==> config.mk <==
export PLATFORM = asap7
export DESIGN_NAME = instr_fetch_unit_flat
export DESIGN_NICKNAME = d
export VERILOG_FILES = /design/src/rtl/instr_fetch_unit_if.sv /design/src/rtl/instr_fetch_unit.sv /design/src/flat_wrapper.sv
export SDC_FILE = /design/constraint.sdc
export NUM_CORES = 1
export LEC_CHECK = 0
export BUFFER_PORTS_ARGS = -buffer_cell BUFx2_ASAP7_75t_R
export CAP_MARGIN = 20
export CORE_MARGIN = 2
export CORE_UTILIZATION = 40
export CORNER = TC
export CTS_CLUSTER_DIAMETER = 30
export DETAILED_ROUTE_END_ITERATION = 12
export GPL_TIMING_DRIVEN = 1
export SYNTH_ARGS = -nofsm -noshare
export SYNTH_HDL_FRONTEND = slang
export SYNTH_SLANG_ARGS = --single-unit
==> constraint.sdc <==
# times in ps, capacitances in fF
create_clock -name clk -period 318 [get_ports clk]
set_input_delay 31.8 -clock clk [delete_from_list [all_inputs] [get_ports clk]]
set_output_delay 31.8 -clock clk [all_outputs]
set_load 1 [all_outputs]
==> src/rtl/instr_fetch_unit_if.sv <==
// Instruction-memory bus between the fetch unit and instruction memory.
//   imem_req   : request, held high while a fetch is outstanding
//   imem_addr  : request address, stable for the whole request
//   imem_rdata : returned instruction word
//   imem_valid : imem_rdata is valid this cycle
// master = fetch unit, slave = instruction memory.
interface instr_fetch_unit_if #(
  parameter int ADDR_W = 5,
  parameter int DATA_W = 8
);
  logic              imem_req;
  logic [ADDR_W-1:0] imem_addr;
  logic [DATA_W-1:0] imem_rdata;
  logic              imem_valid;

  modport master (
    output imem_req,
    output imem_addr,
    input  imem_rdata,
    input  imem_valid
  );

  modport slave (
    input  imem_req,
    input  imem_addr,
    output imem_rdata,
    output imem_valid
  );
endinterface

==> src/rtl/instr_fetch_unit.sv <==
// Fetch stage for the 4-state CPU control FSM. Owns the program counter and
// the instruction register, fetches words over a req/valid handshake with
// variable latency and a bounded wait, and applies the control strobes to PC.
// Ports:
//   clk, rst     : clock (rising edge), asynchronous active-high reset
//   fetch_start  : start a fetch (control FSM memIns_en)
//   pc_en        : increment PC
//   pc_load      : non-sequential PC update, qualified by jmp
//   jmp          : with pc_load, 1 = jump to operand, 0 = skip one word
//   halt         : freeze PC and block new fetches
//   imem         : instruction memory bus (master side)
//   opcode       : ir[DATA_W-1 -: 3]
//   operand      : ir[ADDR_W-1:0]
//   ir_valid     : ir holds a completed fetch
//   fetch_busy   : a fetch is outstanding
//   fetch_err    : sticky timeout flag, cleared only by rst
//   pc           : current program counter
module instr_fetch_unit #(
  parameter int ADDR_W  = 5,
  parameter int DATA_W  = 8,
  parameter int TIMEOUT = 16
) (
  input  logic                       clk,
  input  logic                       rst,
  input  logic                       fetch_start,
  input  logic                       pc_en,
  input  logic                       pc_load,
  input  logic                       jmp,
  input  logic                       halt,
  instr_fetch_unit_if.master         imem,
  output logic [2:0]                 opcode,
  output logic [ADDR_W-1:0]          operand,
  output logic                       ir_valid,
  output logic                       fetch_busy,
  output logic                       fetch_err,
  output logic [ADDR_W-1:0]          pc
);

  typedef enum logic [0:0] {
    S_IDLE = 1'b0,
    S_WAIT = 1'b1
  } state_t;

  localparam logic [ADDR_W-1:0] PC_ONE   = ADDR_W'(1);
  localparam logic [7:0]        CNT_LAST = 8'(TIMEOUT - 1);

  state_t            state_q, state_d;
  logic [7:0]        cnt_q, cnt_d;
  logic [DATA_W-1:0] ir_q, ir_d;
  logic              ir_valid_q, ir_valid_d;
  logic [ADDR_W-1:0] addr_q, addr_d;
  logic              err_q, err_d;
  logic [ADDR_W-1:0] pc_q, pc_d;

  always_ff @(posedge clk or posedge rst) begin
    if (rst) begin
      state_q    <= S_IDLE;
      cnt_q      <= '0;
      ir_q       <= '0;
      ir_valid_q <= 1'b0;
      addr_q     <= '0;
      err_q      <= 1'b0;
      pc_q       <= '0;
    end else begin
      state_q    <= state_d;
      cnt_q      <= cnt_d;
      ir_q       <= ir_d;
      ir_valid_q <= ir_valid_d;
      addr_q     <= addr_d;
      err_q      <= err_d;
      pc_q       <= pc_d;
    end
  end

  // Fetch FSM. The counter holds the number of WAIT cycles already spent
  // without a response; imem_valid on the last allowed cycle still wins.
  always_comb begin
    state_d    = state_q;
    cnt_d      = cnt_q;
    ir_d       = ir_q;
    ir_valid_d = ir_valid_q;
    addr_d     = addr_q;
    err_d      = err_q;
    unique case (state_q)
      S_IDLE: begin
        if (fetch_start && !halt) begin
          addr_d     = pc_q;
          ir_valid_d = 1'b0;
          cnt_d      = '0;
          state_d    = S_WAIT;
        end
      end
      S_WAIT: begin
        if (imem.imem_valid) begin
          ir_d       = imem.imem_rdata;
          ir_valid_d = 1'b1;
          state_d    = S_IDLE;
        end else if (cnt_q == CNT_LAST) begin
          err_d      = 1'b1;
          ir_valid_d = 1'b0;
          state_d    = S_IDLE;
        end else begin
          cnt_d = cnt_q + 8'd1;
        end
      end
      default: state_d = S_IDLE;
    endcase
  end

  // PC update: one update per edge, highest-priority strobe wins, so
  // pc_load together with pc_en never double-increments.
  always_comb begin
    pc_d = pc_q;
    if (halt) begin
      pc_d = pc_q;
    end else if (pc_load && jmp) begin
      pc_d = ir_q[ADDR_W-1:0];
    end else if (pc_load || pc_en) begin
      pc_d = pc_q + PC_ONE;
    end
  end

  // Request and busy decode from state so an async reset drops them at once.
  assign imem.imem_req  = (state_q == S_WAIT);
  assign imem.imem_addr = addr_q;
  assign fetch_busy     = (state_q == S_WAIT);
  assign opcode         = ir_q[DATA_W-1 -: 3];
  assign operand        = ir_q[ADDR_W-1:0];
  assign ir_valid       = ir_valid_q;
  assign fetch_err      = err_q;
  assign pc             = pc_q;

endmodule

==> src/flat_wrapper.sv <==
// flat-port wrapper written by rule: the top's interface ports become plain ports
module instr_fetch_unit_flat 
#(
  parameter int ADDR_W  = 5,
  parameter int DATA_W  = 8,
  parameter int TIMEOUT = 16
)
  (clk, rst, fetch_start, pc_en, pc_load, jmp, halt, opcode, operand, ir_valid, fetch_busy, fetch_err, pc, imem_imem_req, imem_imem_addr, imem_imem_rdata, imem_imem_valid);
  instr_fetch_unit_if #(.ADDR_W(ADDR_W), .DATA_W(DATA_W)) imem_i ();
  input  logic clk;
  input  logic rst;
  input  logic fetch_start;
  input  logic pc_en;
  input  logic pc_load;
  input  logic jmp;
  input  logic halt;
  output logic [2:0] opcode;
  output logic [ADDR_W-1:0] operand;
  output logic ir_valid;
  output logic fetch_busy;
  output logic fetch_err;
  output logic [ADDR_W-1:0] pc;
  output wire logic [$bits(imem_i.imem_req)-1:0] imem_imem_req;
  output wire logic [$bits(imem_i.imem_addr)-1:0] imem_imem_addr;
  input wire logic [$bits(imem_i.imem_rdata)-1:0] imem_imem_rdata;
  input wire logic [$bits(imem_i.imem_valid)-1:0] imem_imem_valid;
  assign imem_imem_req = imem_i.imem_req;
  assign imem_imem_addr = imem_i.imem_addr;
  assign imem_i.imem_rdata = imem_imem_rdata;
  assign imem_i.imem_valid = imem_imem_valid;
  instr_fetch_unit #(.ADDR_W(ADDR_W), .DATA_W(DATA_W), .TIMEOUT(TIMEOUT)) u_core (.clk(clk), .rst(rst), .fetch_start(fetch_start), .pc_en(pc_en), .pc_load(pc_load), .jmp(jmp), .halt(halt), .imem(imem_i), .opcode(opcode), .operand(operand), .ir_valid(ir_valid), .fetch_busy(fetch_busy), .fetch_err(fetch_err), .pc(pc));
endmodule
Yosys cells after proc, flatten, opt, wreduce, memory -nomap -nowiden:

Cells that the tools add are included.

* input bits: 16
* bits in registers: 29
* word-level logic and storage cells: 42
* bits in latches: 0
* memory bits (read-only): 0
* memories kept: 0
* output and inout port bits: 22
* bits in writable memories: 0

* $mul: 0
* divide/modulo/power cells: 0
* eq/ne operators: 5
* add/subtract/negate cells: 2
* magnitude comparators: 0
* shift operators: 0
* bitwise logic cells: 3
* reduce and logical (&&, ||, !) cells: 11
* multiplexer cells: 14

Operators by type and width (number)
* 2-to-1 mux 8 bit: 3
* case mux 8 bit (2 select lines): 1
* 2-to-1 mux 5 bit: 2
* adder 8 x 1 -> 8 bit, second input constant: 1
* == test 8 x 4 -> 1 bit, second input constant: 1
* AND reduction 2 bit: 4
* 2-to-1 mux 1 bit: 6
* AND reduction 3 bit: 2
* adder 5 x 1 -> 5 bit, second input constant: 1
* inequality test 2 bit, second input constant: 2
* case mux 1 bit (2 select lines): 2
* inequality test 3 bit, second input constant: 1
* inverter 1 bit: 3
* logical AND 1 bit: 2
* inequality test 2 x 1 -> 1 bit, second input constant: 1
* nonzero test 2 bit: 1
* logical NOT 1 bit: 1
* logical OR 1 bit: 1

Longest topological paths before layout:

Gate-level depths: netlist of the first run.

* depth after elaboration: 4
* depth in mapped cells: 6
* gate-level depth less buffers: 5

Worst setup path before layout of the first run:

Ideal clock, no wire load.

* path kind: register -> register
* start: reg u_core.cnt_q[0]
* end: reg u_core.cnt_q[1]
* path buffers: 1
* clock period less this slack: 240.5 ps
* slack: 77.5 ps
* cell stages (with the launch flop): 6
* library setup time: 20.5 ps
* data required time: 297.5 ps
* arrival: 220.0 ps
* cells stage by stage: DFFASRHQNx1 BUFx6f OR4x2 OA31x2 NOR2x2 AO221x2

* cells in the longest elaborated chain, start to end: 4
* elaborated cells between the ends (all ways): 7
* classes of those cells: add/sub (1); eq/ne (2); mux (3); reduce/logical (1)

RTL lines
* start: declaration: line instr_fetch_unit.sv:48 `logic [7:0] cnt_q, cnt_d;`
* start signal: assignment: line instr_fetch_unit.sv:66 `cnt_q <= cnt_d;`
* adder 8 x 1 -> 8 bit: line instr_fetch_unit.sv:103 `cnt_d = cnt_q + 8'd1;`
* 2-to-1 mux 8 bit: line instr_fetch_unit.sv:98 `end else if (cnt_q == CNT_LAST) begin`
* 2-to-1 mux 8 bit: line instr_fetch_unit.sv:94 `if (imem.imem_valid) begin`
* case mux 8 bit (2 select lines): line instr_fetch_unit.sv:84 `unique case (state_q)`

Parallel ways exist; a longest one is shown, timed or not. The select of a mux whose other input is x is not followed.
A chain may end at the register's enable or synchronous reset.

Final worst setup path of the first run:

* start: reg u_core.state_q, in the netlist u_core.fetch_busy
* end: out fetch_busy

RTL lines
* start: declaration: line instr_fetch_unit.sv:47 `state_t state_q, state_d;`
* start signal: assignment: line instr_fetch_unit.sv:65 `state_q <= state_d;`
* end: declaration: line flat_wrapper.sv:20 `output logic fetch_busy;`

No word-level cell between the ends.

==> flow_metrics.env, run 1 <==
export IMPL_status="finished clean"
export IMPL_nNetsFinal=255
export IMPL_die_y_um=11.6
export IMPL_required_ps=286
export IMPL_fp_dieW_um=11.6
export IMPL_wl_per_cell_um=1.67
export IMPL_path_delay_family="buffers and inverters"
export IMPL_cts_tree="done"
export IMPL_setup_viol=0
export IMPL_clkTransAtPathRegs_ps=29
export IMPL_synth_seq_cells=29
export IMPL_grt_total_usage_pct=4.45
export IMPL_initial_core_util_pct=41.9
export IMPL_crit_chain="INVx1, BUFx3, BUFx2"
export IMPL_slew_violations=0
export IMPL_via_per_inst=5.91
export IMPL_worstPathArrival_ps=228
export IMPL_routed_wl_um=491
export IMPL_syn_to_final_growth_pct=29.1
export IMPL_grt_overflow_total=0
export IMPL_yosysSeqAreaShare_pct=47.9
export IMPL_clock_skew_ps=4.39
export IMPL_path_max_fanout=13
export IMPL_fin_crit_ps=260
export IMPL_cts_root_buf="BUFx2"
export IMPL_r2r_cells=4
export IMPL_syn_inst=162
export IMPL_antennaDiodeCount=0
export IMPL_core_sq_um=54.7
export IMPL_avgSynthCellArea_sq_um=0.142
export IMPL_drt_iter0_drc=41
export IMPL_cp_depth=3
export IMPL_grt_pass1_wl_um=780
export IMPL_grt_pass1_vias=1659
export IMPL_vdd_ir_drop_max_mv=2.42
export IMPL_pin_count=38
export IMPL_max_freq_mhz=3850
export IMPL_max_stage_delay_ps=83
export IMPL_dp_cells=278
export IMPL_endpoint_kind="output pin"
export IMPL_grt_max_degree=30
export IMPL_hpwl_um=381
export IMPL_cts_resized=0
export IMPL_clock_sinks=29
export IMPL_firstDrtPassIters=3
export IMPL_ys_warn_count=1
export IMPL_leakage_nw=19.3
export IMPL_final_hold_viol_count=0
export IMPL_gp_congestion=0.543
export IMPL_drive_gt1_share_pct=36.7
export IMPL_portBuffers=37
export IMPL_async_flop_share_pct=100
export IMPL_clock_path_buffers=2
export IMPL_yosysUniqueCellTypes=34
export IMPL_ys_flop_type="DFFASRHQNx1"
export IMPL_crit_type="register to output pin"
export IMPL_via_count=1737
export IMPL_clk_latency_ps=50
export IMPL_p_per_area_nw_per_um2=13400
export IMPL_cts_hold_fix_buffers=7
export IMPL_rsz0062_at_grt="no"
export IMPL_drc=0
export IMPL_cp_start_kind="register"
export IMPL_tightest_slew_ps=91.9
export IMPL_hold_path_class="input port to async pin"
export IMPL_worst_path_buf_inv=3
export IMPL_drv_cap=0
export IMPL_period_share_pct=81.8
export IMPL_die_area_sq_um=134
export IMPL_synth_area_sq_um=22.9
export IMPL_ant_nets=0
export IMPL_cts_buffers_inserted=5
export IMPL_cts_setup_buffers=0
export IMPL_htreeDepth=2
export IMPL_core_rowCount=27
export IMPL_relSlewSlack_pct=71.3
export IMPL_cp_slowest_cell="DFFASRHQNx1"
export IMPL_finalNonFillerCells=294
export IMPL_tns_ps=0
-- worst register-to-register path, stage delays in order, from the launching register on --
cell and delay (ps):
DFFASRHQNx1 79, OR4x2 63, OA31x2 36, NOR2x2 24
AO221x2 37
-- synth_stat cells, drive strengths merged, types with 2 or more instances --
| cell | number | area [sq um] |
|---|---|---|
| OR3 | 5 | 0.437 |
| AND4 | 2 | 0.204 |
| DFFASRHQN | 29 | 11.0 |
| OAI21 | 5 | 0.583 |
| AO22 | 3 | 0.408 |
| INV | 31 | 1.40 |
| AO221 | 3 | 0.467 |
| AND2 | 3 | 0.262 |
| OA21 | 16 | 1.63 |
| AND3 | 6 | 0.539 |
| NAND2 | 9 | 0.787 |
| BUF | 6 | 0.510 |
| AOI21 | 3 | 0.350 |
| NOR2 | 5 | 0.496 |
| OR4 | 4 | 0.423 |
| AO21 | 21 | 1.84 |
-- logic make-up after synthesis --
kind of cell	after synthesis	share of synthesized area [%]
DFF	29	47.9
AOI/OAI and AO/OA	57	27.3
xor gates and xnor gates	1	0.699
other	1	0.191
and+or+nand+nor	37	15.5
buffers and inverters	37	8.33
-- final cells by class --
| type | instances | area, sq um |
|---|---|---|
| Clock buffer | 8 | 0.846 |
| Tap cell | 54 | 1.57 |
| Fill cell | 319 | 25.1 |
| Sequential cell | 29 | 11.0 |
| Multi-Input combinational cell | 95 | 9.99 |
| Tie cell | 29 | 1.27 |
| Inverter | 31 | 1.40 |
| Timing Repair Buffer | 48 | 3.54 |
-- through the flow --
step	hold slack (ps)	setup slack [ps]	util, %	total power [mW]	cell area, sq um
floorplan	42.5	77.5	-	0.274	24.2
global placement	59.0	69.8	51.5	0.315	28.2
detailed placement	59.2	65.3	51.5	0.317	28.2
CTS	0.123	59.1	54.0	0.399	29.5
global route	9.52	49.7	54.1	0.412	29.6
finish	8.49	58.0	54.1	0.396	29.6
-- state kept, by name, indices dropped and copies added, names as in the netlist --
| register | count |
|---|---|
| u_core.fetch_busy | 1 |
| u_core.fetch_err | 1 |
| u_core.pc | 5 |
| u_core.imem.imem_addr | 5 |
| u_core.cnt_q | 8 |
| u_core.ir_valid | 1 |
| u_core.ir_q | 8 |
-- per-layer routing --
layer  GRT usage, %  vias to the layer above  part of all wire [%]  routed length [um]
M4             2.18                       25                   9.4                  46
M5             1.91                        0                   4.5                  22
M3             8.79                       90                    48                 237
M1                -                      670                     -                   -
M2             8.93                      952                    38                 185
M7                0                        -                     0                   0
M6                0                        0                     0                   0
-- placed cells by master (no fill, tap or decap), drive strengths merged, types with 2 or more instances in the layout --
cell / instances
AND2: 3
AND3: 6
AND4: 2
AO21: 21
AO22: 3
AO221: 3
AOI21: 3
BUF: 56
DFFASRHQN: 29
INV: 31
NAND2: 9
NOR2: 5
OA21: 16
OAI21: 5
OR3: 5
OR4: 4
TIEHI: 29
-- path summary, 6_finish.rpt --
kind	startpoint	end	slack, ps
min in group clk	imem_imem_rdata[7]	u_core.ir_q[7]	17
hold reg to reg	u_core.fetch_err	u_core.fetch_err	67
hold / removal	rst	u_core.fetch_err	8
setup reg to reg	u_core.cnt_q[1]	u_core.cnt_q[4]	61
setup / recovery	u_core.fetch_busy	fetch_busy	58
max in group asynchronous	rst	u_core.cnt_q[3]	278
-- power by group --
group / switching, mW / internal, mW
Clock: 0.0367 / 0.0452
Sequential: 0.0277 / 0.136
Combinational: 0.0715 / 0.0788
Total: 0.136 / 0.260
(Power assumes the default switching activity.)
==> run 2, diff against run 1 <==
ABC_AREA = 1   (was default)
clock period = 265 ps   (was 318 ps; I/O delays follow)
==> run 2 against run 1 <==
Global-route usage down 0.17 points. First-iteration DRC count up 12%. Synthesized cell count up 9.9%. Sequential power down 2%. Clock-buffer cell count unchanged. Routed wire length down 3.5%. Utilization down 0.65 points. Sequential share of layout area down 1.7 points. Largest cell class unchanged. Highest routed layer unchanged.
==> flow_metrics.env, run 2 <==
export IMPL_grt_overflow_total=0
export IMPL_clock_skew_ps=4.69
export IMPL_fp_dieW_um=11.8
export IMPL_p_per_area_nw_per_um2=13300
export IMPL_gp_congestion=0.531
export IMPL_avgSynthCellArea_sq_um=0.135
export IMPL_most_common_layout_cells="BUFx2, INVx1, DFFASRHQNx1, TIEHIx1, AO21x1"
export IMPL_initial_core_util_pct=41.4
export IMPL_vdd_ir_drop_max_mv=2.33
export IMPL_ant_nets=0
export IMPL_clk_latency_ps=51
export IMPL_ys_flop_type="DFFASRHQNx1"
export IMPL_grt_total_usage_pct=4.28
export IMPL_die_y_um=11.8
export IMPL_drv_cap=0
export IMPL_crit_type="register to output pin"
export IMPL_cts_buffers_inserted=5
export IMPL_synth_area_leaders="DFFASRHQNx1, AO21x1, OAI21x1, INVx1, AND3x1"
export IMPL_grt_pass1_wl_um=759
export IMPL_clkTransAtPathRegs_ps=30
export IMPL_clock_path_buffers=2
export IMPL_tns_ps=0
export IMPL_cp_start_kind="register"
export IMPL_nFillCells=328
export IMPL_final_hold_viol_count=0
export IMPL_core_rowCount=28
export IMPL_portBuffers=37
export IMPL_cts_root_buf="BUFx2"
export IMPL_top_layer="M5"
export IMPL_cts_setup_buffers=0
export IMPL_setup_viol=0
export IMPL_m4_wirelength_um=35
export IMPL_endpoint_kind="output pin"
export IMPL_drive_gt1_share_pct=30.7
export IMPL_drt_iter0_drc=46
export IMPL_relSlewSlack_pct=72.5
export IMPL_required_ps=239
export IMPL_tightest_slew_ps=88.0
export IMPL_route_m3_wl_um=203
export IMPL_routed_wl_um=474
export IMPL_yosysSeqAreaShare_pct=45.8
export IMPL_core_sq_um=58.0
export IMPL_via_per_inst=5.41
export IMPL_firstDrtPassIters=4
export IMPL_finalNonFillerCells=313
export IMPL_grt_pass1_vias=1529
export IMPL_cts_tree="done"
export IMPL_hold_path_class="input port to register"
export IMPL_clock_sinks=29
export IMPL_top_regs="u_core.cnt_q (8), u_core.ir_q (8)"
export IMPL_pin_count=38
export IMPL_die_area_sq_um=138
export IMPL_htreeDepth=2
export IMPL_leakage_nw=20.8
export IMPL_wl_per_cell_um=1.51
export IMPL_period_share_pct=95.0
export IMPL_hpwl_um=378
export IMPL_path_max_fanout=11
export IMPL_finalPower_uw=413
export IMPL_nNetsFinal=272
export IMPL_synth_top_area_cell="DFFASRHQNx1"
export IMPL_drc=0
export IMPL_synth_area_sq_um=24.0
export IMPL_fin_crit_ps=252
export IMPL_max_freq_mhz=3970
export IMPL_synth_top_area_share_pct=45.8
export IMPL_final_common_cell="BUFx2"
export IMPL_slew_violations=0
export IMPL_async_flop_share_pct=100
export IMPL_synth_commonest_cells="INVx1, DFFASRHQNx1, AO21x1"
export IMPL_yosysMostFrequentCell="INVx1"
export IMPL_via_count=1693
export IMPL_antennaDiodeCount=0
export IMPL_final_util_pct=53.5
export IMPL_worstPathArrival_ps=225
export IMPL_syn_inst=178
export IMPL_grt_max_degree=30
export IMPL_ys_warn_count=1
export IMPL_dp_cells=302
export IMPL_rsz0062_at_grt="no"
export IMPL_status="finished clean"
export IMPL_synth_seq_cells=29
export IMPL_syn_to_final_growth_pct=29.0
export IMPL_wirelength_m2_um=206
export IMPL_yosysUniqueCellTypes=26
[run 2: cell type report]
class	count	area (sq um)	area share, %
Clock buffer	8	0.919	2.96
Timing Repair Buffer	49	3.70	11.9
Tap cell	56	1.63	5.27
Tie cell	29	1.27	4.09
Sequential cell	29	11.0	35.5
Inverter	36	1.65	5.32
Multi-Input combinational cell	106	10.8	34.9
[run 2: what timing repair did]
item | 4_1_cts | 5_1_grt
hold endpoints to repair | 0 | 3
hold buffers | 0 | 3
setup endpoints to repair | 2 | 0
resized for setup | 1 | 0
[run 2: logic make-up after synthesis]
| logic type | after synthesis | share of synthesized area (%) |
|---|---|---|
| xor+xnor | 1 | 0.667 |
| simple gates | 61 | 25.7 |
| other cells | 1 | 0.182 |
| compound gates | 44 | 18.7 |
| buf+inv | 42 | 8.98 |
| flops | 29 | 45.8 |
[run 2: worst max-delay path, cell delays in order (launching register included)]
cell,delay (ps)
DFFASRHQNx1,83
INVx2,30
BUFx3,35
BUFx2,25
[run 2: path summary, 6_finish.rpt]
kind                                          from               to  slack (ps)  depth (start not counted)
worst max-delay path             u_core.fetch_busy       fetch_busy          13                          3
worst min-delay path            imem_imem_rdata[4]   u_core.ir_q[4]           3                          3
worst max register to register     u_core.cnt_q[3]  u_core.cnt_q[5]          23                          6
worst min register to register        u_core.pc[2]     u_core.pc[2]          58                          1
max in group asynchronous                      rst     u_core.pc[1]         234                          3
min in group asynchronous                      rst  u_core.cnt_q[6]           6                          3
[run 2: per-layer routing]
| layer | track usage, % | vias to the layer above |
|---|---|---|
| M5 | 1.70 | 0 |
| M6 | 0 | 0 |
| M1 | - | 687 |
| M7 | 0 | - |
| M4 | 2.29 | 27 |
| M2 | 9.62 | 901 |
| M3 | 7.53 | 78 |
[run 2: metrics by stage]
step / hold slack, ps / cell area [sq um] / setup WS (ps)
2_1_floorplan: 45.5 / 25.3 / 1.78
3_5_place_dp: 58.6 / 29.8 / 27.2
5_1_grt: 0.484 / 31.0 / 2.98
3_3_place_gp: 58.4 / 29.8 / 28.7
6_report: 3.17 / 31.0 / 13.3
4_1_cts: 1.44 / 30.8 / 10.8
[run 2: where the power goes]
part / switching, mW / total (mW) / internal (mW)
registers: 0.0177 / 0.160 / 0.142
clock network: 0.0457 / 0.106 / 0.0599
logic: 0.0776 / 0.148 / 0.0699
